--- config.mk ---
export PLATFORM = ihp-sg13g2
export DESIGN_NAME = uart_tx_arbiter
export DESIGN_NICKNAME = d
export VERILOG_FILES = /design/src/rtl/uart_pkg.sv /design/src/rtl/rr_pick4.sv /design/src/rtl/uart_tx_arbiter.sv
export SDC_FILE = /design/constraint.sdc
export NUM_CORES = 1
export LEC_CHECK = 0
export BUFFER_PORTS_ARGS = -buffer_cell sg13g2_buf_2
export CORE_MARGIN = 24
export CORE_UTILIZATION = 55
export DETAILED_ROUTE_END_ITERATION = 8
export HOLD_SLACK_MARGIN = 0.15
export PLACE_DENSITY_LB_ADDON = 0.25
export SETUP_SLACK_MARGIN = 0.02
export SYNTH_ARGS = -nofsm -noshare
export SYNTH_HDL_FRONTEND = slang
export SYNTH_HIERARCHICAL = 1
export SYNTH_SLANG_ARGS = --single-unit
--- constraint.sdc ---
create_clock -name clk -period 1.6 [get_ports clk]
set_clock_uncertainty 0.1 [all_clocks]
set_input_delay 0 -clock clk [delete_from_list [all_inputs] [get_ports clk]]
set_output_delay 0 -clock clk [all_outputs]
set_load 0.01 [all_outputs]
--- src/rtl/uart_pkg.sv ---
// Shared definitions for the UART transmit arbiter: FSM encoding and
// default burst/hold limits.
package uart_pkg;

  typedef enum logic [2:0] {
    ST_ARB       = 3'd0,
    ST_ACCEPT    = 3'd1,
    ST_SEND      = 3'd2,
    ST_WAIT_BUSY = 3'd3,
    ST_WAIT_DONE = 3'd4,
    ST_HOLD      = 3'd5
  } arb_state_t;

  localparam int UART_MAX_BURST    = 16;
  localparam int UART_HOLD_TIMEOUT = 64;
  // A transmitter that never drops tx_ready is trusted after this many cycles.
  localparam int BUSY_WAIT_CYCLES  = 4;

  function automatic logic [1:0] next_owner(input logic [1:0] owner);
    return owner + 2'd1;
  endfunction

endpackage

--- src/rtl/rr_pick4.sv ---
// Combinational round-robin pick: first set request bit at or after ptr,
// wrapping 3 -> 0.
module rr_pick4 (
  input  logic [3:0] req,
  input  logic [1:0] ptr,
  output logic [1:0] idx,
  output logic       found
);

  logic [1:0] cand;

  // Scan farthest offset first so the nearest requester overrides.
  always_comb begin
    idx   = '0;
    found = 1'b0;
    cand  = '0;
    for (int i = 3; i >= 0; i--) begin
      cand = ptr + 2'(i);
      if (req[cand]) begin
        idx   = cand;
        found = 1'b1;
      end
    end
  end

endmodule

--- src/rtl/uart_tx_arbiter.sv ---
// Four-requester byte arbiter in front of a single UART transmitter, with
// message locking, burst limiting and idle-hold release.
module uart_tx_arbiter
  import uart_pkg::*;
#(
  parameter int MAX_BURST    = UART_MAX_BURST,
  parameter int HOLD_TIMEOUT = UART_HOLD_TIMEOUT
) (
  input  logic        clk,
  input  logic        rst,
  input  logic [3:0]  req_valid,
  input  logic [31:0] req_data,
  input  logic [3:0]  req_last,
  output logic [3:0]  req_ready,
  input  logic        tx_ready,
  output logic [7:0]  tx_data,
  output logic        tx_req,
  output logic [1:0]  grant_id,
  output logic        busy
);

  localparam logic [7:0] BURST_LIMIT = 8'(MAX_BURST);
  localparam logic [7:0] IDLE_LAST   = 8'(HOLD_TIMEOUT - 1);
  localparam logic [2:0] WB_LAST     = 3'(BUSY_WAIT_CYCLES - 1);

  arb_state_t state, state_nxt;

  logic [1:0] rr_ptr;
  logic [1:0] grant;
  logic [7:0] burst_cnt;
  logic [7:0] idle_cnt;
  logic [2:0] wb_cnt;
  logic [7:0] byte_p0;
  logic       last_p0;

  logic [1:0] pick_idx;
  logic       pick_found;
  logic       handshake;
  logic       msg_done;
  logic       hold_expire;
  logic       release_grant;

  rr_pick4 u_pick (
    .req   (req_valid),
    .ptr   (rr_ptr),
    .idx   (pick_idx),
    .found (pick_found)
  );

  assign handshake     = (state == ST_ACCEPT) && req_valid[grant] && tx_ready;
  assign msg_done      = last_p0 || (burst_cnt == BURST_LIMIT);
  assign hold_expire   = (state == ST_HOLD) && !req_valid[grant] && (idle_cnt == IDLE_LAST);
  assign release_grant = ((state == ST_WAIT_DONE) && tx_ready && msg_done) || hold_expire;

  always_ff @(posedge clk) begin
    if (rst) state <= ST_ARB;
    else     state <= state_nxt;
  end

  always_comb begin
    state_nxt = state;
    case (state)
      ST_ARB:       if (pick_found) state_nxt = ST_ACCEPT;
      ST_ACCEPT:    if (handshake) state_nxt = ST_SEND;
      ST_SEND:      state_nxt = ST_WAIT_BUSY;
      ST_WAIT_BUSY: if (!tx_ready || (wb_cnt == WB_LAST)) state_nxt = ST_WAIT_DONE;
      ST_WAIT_DONE: if (tx_ready) state_nxt = msg_done ? ST_ARB : ST_HOLD;
      ST_HOLD: begin
        if (req_valid[grant])  state_nxt = ST_ACCEPT;
        else if (hold_expire)  state_nxt = ST_ARB;
      end
      default:      state_nxt = ST_ARB;
    endcase
  end

  // Grant, byte latch and the burst / busy-wait / idle counters.
  always_ff @(posedge clk) begin
    if (rst) begin
      rr_ptr    <= '0;
      grant     <= '0;
      burst_cnt <= '0;
      idle_cnt  <= '0;
      wb_cnt    <= '0;
      byte_p0   <= '0;
      last_p0   <= 1'b0;
    end else begin
      if ((state == ST_ARB) && pick_found) begin
        grant     <= pick_idx;
        burst_cnt <= '0;
      end
      if (handshake) begin
        byte_p0 <= req_data[{grant, 3'b000} +: 8];
        last_p0 <= req_last[grant];
      end
      if (state == ST_SEND) begin
        burst_cnt <= burst_cnt + 8'd1;
        wb_cnt    <= '0;
      end
      if (state == ST_WAIT_BUSY) wb_cnt <= wb_cnt + 3'd1;
      if (state == ST_WAIT_DONE) idle_cnt <= '0;
      if ((state == ST_HOLD) && !req_valid[grant]) idle_cnt <= idle_cnt + 8'd1;
      if (release_grant) rr_ptr <= next_owner(grant);
    end
  end

  always_comb begin
    req_ready = '0;
    if (handshake) req_ready[grant] = 1'b1;
    tx_req   = (state == ST_SEND);
    tx_data  = byte_p0;
    grant_id = grant;
    busy     = (state != ST_ARB);
  end

endmodule

==> reports/metrics.cfg, run 1 <==
[hold_path]
hold_class=reg -> reg

[floorplan]
io_pins=59
coreArea_um2=7150
start_util=0.574
rows=22
dieArea_um2=18100
taps=0
die_x_um=134
die_h_um=134

[routing]
wl_per_cell_um=27.4
viasPerCell=6.19
drt_first_iter_violations=272
via_count=2538
ant_nets=0
route.detailed.drc=0
totalWireLength_um=11200
firstDrtPassIters=4

[setup_path]
slowest_delay_ps=260
cp.arrival_ps=1370
path_cells=mux4_1 -> nand2_2 -> or3_1 -> buf_2 -> nor3_1 -> buf_2
critPathKind=reg -> out
cp_max_fo=8
slowest_stage=mux4_1
cp-end-kind=primary output
cp-start-kind=register
crit_top_cell=buf_2
required_ps=1500
crit_buf_inv=2
path_delay_family=simple AND/OR/NAND/NOR gates

[cts]
clockBufferDepth=2
clk_latency_ps=220
cts-root-buf=buf_4
cts_tree=done
clkSinkCount=35
clkTransAtPathRegs_ps=40
cts-buffers-inserted=9
h-tree-depth=3

[logic_synthesis]
yosysWarnings=4
synth_area_leader_cell=dfrbpq_1
ys_ff_latch=35
syn-cell-area_um2=4100
avgSynthCellArea_um2=15.8
yosys-top-cells-area=dfrbpq_1 42%, mux4_1 9.3%, a21oi_1 8.6%
synth_top_area_frac=0.418
seq_area_frac_synth=0.418
synth.distinct_cells=33
syn_inst=260

[pwr]
peakVddDrop_mv=3.01
power.density_nw_per_um2=343
leakagePower_uw=0.132

[place]
io_buffers=58
gp_congestion=0.512
dp.final_hpwl_um=6850
pre_cts_ws_ps=218

[global_route]
antenna_found_initial=0
grt_pass1_vias=2416
grt_usage=0.0873
grt_max_degree=9
grt_first_pass_wirelength_um=17000
grt-ovfl-total=0

[timing]
fin_crit_ps=1470
final_max_slew_viol_count=0
worst_pin_slew_ps=404
drv_fanout=0
fin_ws_ps=127
max_slew_margin=0.839
finalHoldViolations=0
rsz0062_at_grt=false
fmax_mhz=679
setup_violations=0
tns_ps=0
min_period_over_period=0.921

[finish]
fin_nets=450
antenna_cells=0
drive_gt1_frac=0.188
syn_to_final_growth_pct=38.0
fillers=297

[job]
drv_cap=0

[outcome]
outcome=finished clean

==> through the flow <==
stage	instances	instance area (µm²)	hold WS, ps	utilization	power [µW]
floorplan	294	4350	31.1	-	1360
global placement	355	4850	144	0.679	1430
detailed placement	355	4850	145	0.679	1430
CTS	408	5650	203	0.790	1920
global route	410	5660	218	0.793	2010
finish	410	5660	199	0.793	1940
==> what timing repair did <==
action,CTS,global route
setup buffers,0,2
hold buffers,39,0
gates resized for setup,0,2
hold endpoints to repair,24,0
endpoints found under the setup margin,0,7
==> routing by layer <==
metal | GRT usage | wire length (µm) | vias up
Metal5 | 0 | 0 | -
Metal2 | 0.261 | 6000 | 1145
Metal1 | - | - | 1223
Metal4 | 0.0109 | 1610 | 0
Metal3 | 0.0992 | 3630 | 170
==> cell families after synthesis <==
group                     count (synthesis)  share of synthesized area
muxes                                    13                      0.106
and+or+nand+nor                         117                      0.254
xor gates and xnor gates                  3                     0.0106
AOI/OAI and AO/OA                        66                      0.158
DFF                                      35                      0.418
buffers and inverters                    25                     0.0517
other                                     1                    0.00177
==> registers in the layout, indices dropped and copies added (netlist names) <==
name,flops
rr_ptr,2
idle_cnt,8
state,3
burst_cnt,8
last_p0,1
grant_id,2
wb_cnt,3
tx_data,8
==> layout make-up <==
class                   instances  area [µm²]  share of cell area
clock buffers                   9         131              0.0231
clock inverters                 5        27.2             0.00480
inverters                      11        59.9              0.0106
multi-input cells             199        2170               0.383
flip-flops and latches         35        1720               0.303
tie cells                      35         254              0.0448
repair buffers                116        1310               0.231
==> layout by cell type, fill, tap and decap left out, drive strengths merged, types with 4 or more instances in the layout <==
cell type / n
buf: 86
nand2: 29
a21o: 7
nand2b: 11
mux4: 10
nand3: 6
nor3: 12
o21ai: 12
nand3b: 4
dfrbpq: 35
nand4: 5
inv: 16
a22oi: 5
nor2b: 7
nor4: 4
a21oi: 39
tiehi: 35
nor2: 29
dlygate4sd3: 39
==> synth_stat cells (all sizes together) <==
cell type,n
a21oi,39
dfrbpq,35
nand2,29
nor2,29
buf,14
nor3,12
o21ai,12
inv,11
nand2b,11
mux4,10
a21o,7
nor2b,7
nand3,6
a22oi,5
nand4,5
nand3b,4
nor4,4
a221oi,3
and3,3
mux2,3
or2,3
xnor2,3
or3,2
and4,1
or4,1
tiehi,1
==> final timing paths <==
check	start	slack, ps	cells past startpoint	endpoint
setup / recovery	grant_id[1]$_SDFFE_PP0P_	130	6	req_ready[0]
hold / removal	tx_data[6]$_SDFFE_PP0P_	200	2	tx_data[6]$_SDFFE_PP0P_
setup reg to reg	grant_id[1]$_SDFFE_PP0P_	170	5	tx_data[7]$_SDFFE_PP0P_
hold reg to reg	tx_data[6]$_SDFFE_PP0P_	200	2	tx_data[6]$_SDFFE_PP0P_
==> worst min-delay path, cell delays in order, from the launching register on <==
cell and delay, ps:
dfrbpq_1 180, nand2_1 30, a21oi_1 50
==> where the power goes <==
part	total, µW	switching (µW)	internal (µW)
Clock	439	223	216
Combinational	285	131	154
Sequential	1220	12.4	1200
Total	1940	367	1570
Power figures use the tool's default switching activity.
==> run 2, diff against run 1 <==
Settings changed: CORE_UTILIZATION 55 to 48, SLEW_MARGIN set to 0.
==> run 2 against run 1 <==
Compared with the run above:
- register-to-register slack lost 90 ps
- maximum frequency shrank 2.8%
- sequential cell count stayed put
- setup slack got worse by 42 ps
- clock power barely moved
- cell area down 1.5%
- global-route usage decreased by 1.5 points
- hold slack worse by 4.0 ps
- critical path type is now reg -> reg
- largest cell class unchanged
- largest power group unchanged
==> reports/metrics.cfg, run 2 (synthesis gave the netlist of run 1 again) <==
[outcome]
outcome=finished clean

[timing]
setup_violations=0
max_slew_margin=0.840
min_period_over_period=0.947
worst_pin_slew_ps=402
rsz0062_at_grt=true
drv_fanout=0
final_max_slew_viol_count=0
finalHoldViolations=0
fmax_mhz=660
fin_ws_ps=84.9
tns_ps=0
fin_crit_ps=1520

[pwr]
power.density_nw_per_um2=346
power_uw=1930
leakagePower_uw=0.185
peakVddDrop_mv=5.62

[setup_path]
slowest_delay_ps=410
cp-start-kind=register
slowest_stage=dlygate4sd3_1
rr_worst_depth=5
cp-end-kind=register
cp.arrival_ps=1520
r2r-end=tx_data[5]$_SDFFE_PP0P_
cp_max_fo=8
timing.reg2reg.setup_slack_ps=80
crit_buf_inv=2
path_delay_family=buffers and inverters
required_ps=1600
path_cells=buf_1 -> mux4_1 -> dlygate4sd3_1 -> nand2_1 -> a21oi_1
critPathKind=reg -> reg
r2r-start=grant_id[1]$_SDFFE_PP0P_

[job]
drv_cap=0

[place]
gp_congestion=0.499
pre_cts_ws_ps=236
io_buffers=58
dp.final_hpwl_um=6830
placed_area_um2=4860

[finish]
final_common_cell=buf_2
antenna_cells=0
design_area_um2=5580
drive_gt1_frac=0.188
final_cell_mix=61 x buf_2, 39 x a21oi_1, 35 x dfrbpq_1, 35 x tiehi, 34 x dlygate4sd3_1
fillers=390
syn_to_final_growth_pct=36.0
fin_nets=445

[floorplan]
rows=23
die_x_um=140
io_pins=59
dieArea_um2=19700
taps=0
coreArea_um2=8010
die_h_um=140
start_util=0.512

[global_route]
grt_first_pass_wirelength_um=15500
grt_pass1_vias=2352
antenna_found_initial=0
grt-busiest-layer=Metal2
grt-ovfl-total=0
grt_usage=0.0724
use_metal2=0.199
grt_max_degree=9
grt_use_metal4=0.0164
metal3_usage=0.0894

[hold_path]
hold_class=in -> reg
min_from=rst
worstHoldEndpoint=wb_cnt[1]$_SDFFE_PP0P_
whs_path_depth=3

[routing]
route.detailed.drc=0
firstDrtPassIters=4
drt_first_iter_violations=138
via_count=2406
viasPerCell=5.94
wl_per_cell_um=25.8
totalWireLength_um=10500
ant_nets=0

[cts]
clkTransAtPathRegs_ps=40
clk_latency_ps=230
cts_tree=done
clockBufferDepth=2
cts-root-buf=buf_4
h-tree-depth=3
cts-buffers-inserted=9
clkSinkCount=35

## run 2: cell count changes in the layout (fill, tap and decap cells not counted)
cell,delta
dfrbpq_2,-1
dlygate4sd3_1,-5
dfrbpq_1,+1
## run 2: worst register-to-register path, stage by stage (launching register included)
cell and delay [ps]:
dfrbpq_1 210, buf_1 250, mux4_1 300, dlygate4sd3_1 410, nand2_1 60, a21oi_1 70
## run 2: metrics by stage
| stage | instances | hold slack [ps] | util |
|---|---|---|---|
| 2_1_floorplan | 294 | 31.1 | - |
| 3_3_place_gp | 356 | 67.9 | 0.606 |
| 3_5_place_dp | 356 | 75.0 | 0.606 |
| 4_1_cts | 404 | 191 | 0.695 |
| 5_1_grt | 405 | 194 | 0.697 |
| 6_report | 405 | 195 | 0.697 |
## run 2: final cells by class
type	instances	area, µm²	area share
Clock buffer	9	131	0.0234
Timing Repair Buffer	111	1220	0.219
Clock inverter	5	27.2	0.00488
Tie cell	35	254	0.0455
Sequential cell	35	1710	0.307
Multi-Input combinational cell	199	2170	0.389
Inverter	11	59.9	0.0107
## run 2: timing repair
| action | 4_1_cts | 5_1_grt |
|---|---|---|
| hold endpoints to repair | 30 | 0 |
| resized for setup | 0 | 2 |
| endpoints found under the setup margin | 0 | 6 |
| setup buffers | 0 | 1 |
| hold buffers | 34 | 0 |
## run 2: routing by layer
metal	wire (µm)	vias to the layer above	part of all wire
Metal1	-	1212	-
Metal2	5630	1058	0.54
Metal3	3540	136	0.34
Metal5	0	-	0
Metal4	1280	0	0.12
## run 2: worst max-delay path by stage
| stage | from | slack, ps | depth (start not counted) | end |
|---|---|---|---|---|
| final | grant_id[1]$_SDFFE_PP0P_ | 80 | 5 | tx_data[5]$_SDFFE_PP0P_ |
| after global routing | grant_id[1]$_SDFFE_PP0P_ | 2 | 5 | tx_data[5]$_SDFFE_PP0P_ |
| after CTS | grant_id[1]$_SDFFE_PP0P_ | 50 | 6 | req_ready[1] |
| after detailed placement | grant_id[1]$_SDFFE_PP0P_ | 240 | 5 | tx_data[6]$_SDFFE_PP0P_ |
| after global placement | grant_id[1]$_SDFFE_PP0P_ | 280 | 5 | last_p0$_SDFFE_PP0P_ |
| after floorplan | grant_id[1]$_SDFFE_PP0P_ | 340 | 6 | state[0]$_SDFFE_PP0P_ |
## run 2: report_power, final
group	switching, µW	internal (µW)
clock	225	216
sequential	11.8	1200
combinational	123	151
==> run 3, diff against run 2 <==
Settings changed: GPL_TIMING_DRIVEN set to 0.
==> run 3 against run 2 <==
Compared with the run above:
- combinational power increased by 7.3%
- largest cell class unchanged
- largest power group unchanged
- highest routed layer unchanged
- hold slack improved by 7.8 ps
- core utilization increased by 2.1 points
- sequential cell count unchanged
==> reports/metrics.cfg, run 3 (synthesis gave the netlist of run 1 again) <==
[finish]
final_cell_mix=62 x buf_2, 39 x a21oi_1, 35 x tiehi, 34 x dfrbpq_1, 33 x dlygate4sd3_1
drive_gt1_frac=0.204
fin_nets=457
syn_to_final_growth_pct=40.1
antenna_cells=0
design_area_um2=5750
final_common_cell=buf_2
fillers=378
postLayoutCoreUtil=0.718

[place]
pre_cts_ws_ps=17.2
dp.final_hpwl_um=7380
placed_area_um2=4960
gp_congestion=0.488
io_buffers=58

[timing]
tns_ps=0
setup_violations=0
fmax_mhz=664
max_slew_margin=0.873
drv_fanout=0
min_period_over_period=0.942
fin_ws_ps=93.5
finalHoldViolations=0
worst_pin_slew_ps=318
final_max_slew_viol_count=0
rsz0062_at_grt=true
fin_crit_ps=1510

[setup_path]
slowest_stage=mux4_1
cp-start-kind=register
path_delay_family=buffers and inverters
required_ps=1500
path_cells=buf_16 -> mux4_1 -> nand2_2 -> or3_1 -> buf_4 -> buf_4 -> nor3_2 -> buf_2
cp_max_fo=8
crit_top_cell=buf_4
critPathKind=reg -> out
crit_buf_inv=4
cp.arrival_ps=1410
slowest_delay_ps=230
cp-end-kind=primary output

[routing]
totalWireLength_um=10300
via_count=2400
viasPerCell=5.76
wl_per_cell_um=24.7
route.detailed.drc=0
firstDrtPassIters=4
drt_first_iter_violations=171
ant_nets=0

[floorplan]
die_h_um=140
rows=23
start_util=0.512
die_x_um=140
taps=0
coreArea_um2=8010
io_pins=59
dieArea_um2=19700

[global_route]
grt_pass1_vias=2315
grt_first_pass_wirelength_um=15600
grt-ovfl-total=0
grt_usage=0.0716
antenna_found_initial=0
grt_max_degree=9

[cts]
clkTransAtPathRegs_ps=40
clk_latency_ps=230
clockBufferDepth=2
cts-buffers-inserted=9
clkSinkCount=35
cts_tree=done
h-tree-depth=3
cts-root-buf=buf_4

[pwr]
peakVddDrop_mv=4.08
leakagePower_uw=0.178
power_uw=1950
power.density_nw_per_um2=338

[hold_path]
hold_class=reg -> reg

[outcome]
outcome=finished clean

[job]
drv_cap=0

[run 3: timing repair]
action	CTS	global route
hold endpoints to repair	20	0
setup buffers	2	4
pin swaps	1	1
hold buffers	33	0
gates cloned	0	0
setup endpoints to repair	7	12
gates resized for setup	2	8
[run 3: worst min-delay path, cell delays in order, from the launching register on]
cell and delay, ps:
dfrbpq_1 180, nand2_1 30, a21oi_1 50
[run 3: metal layers]
metal   up-vias  routed length [µm]  track usage  part of all wire
Metal1     1240                   -            -                 -
Metal2     1093                6140        0.203              0.60
Metal3       67                3730       0.0968              0.36
Metal4        0                 425            0             0.041
Metal5        -                   0            0                 0
[run 3: power by group]
group          switching [µW]  total [µW]  internal (µW)
logic                     130         294            164
registers                8.12        1210           1200
clock network             223         439            216
total                     362        1950           1580
[run 3: layout make-up]
| class | count | area [µm²] | area share |
|---|---|---|---|
| inverter | 11 | 61.7 | 0.0107 |
| sequential | 35 | 1720 | 0.298 |
| multi-input combinational | 199 | 2190 | 0.380 |
| clock buffer | 9 | 131 | 0.0227 |
| tie | 35 | 254 | 0.0442 |
| buffer | 14 | 152 | 0.0265 |
| clock inverter | 5 | 27.2 | 0.00473 |
| timing repair buffer | 109 | 1220 | 0.212 |
[run 3: worst paths after layout]
check / startpoint / end / slack (ps) / cells after the start
worst max-delay path: grant_id[1]$_SDFFE_PP0P_ / req_ready[0] / 90 / 8
worst min-delay path: tx_data[7]$_SDFFE_PP0P_ / tx_data[7]$_SDFFE_PP0P_ / 200 / 2
worst max register to register: grant_id[1]$_SDFFE_PP0P_ / rr_ptr[1]$_SDFFE_PP0P_ / 170 / 6
worst min register to register: tx_data[7]$_SDFFE_PP0P_ / tx_data[7]$_SDFFE_PP0P_ / 200 / 2
[run 3: per-stage QoR]
stage	hold slack [ps]	instances
after CTS	201	413
after floorplan	31.1	294
final	203	417
after global routing	228	417
after global placement	110	352
after detailed placement	114	364
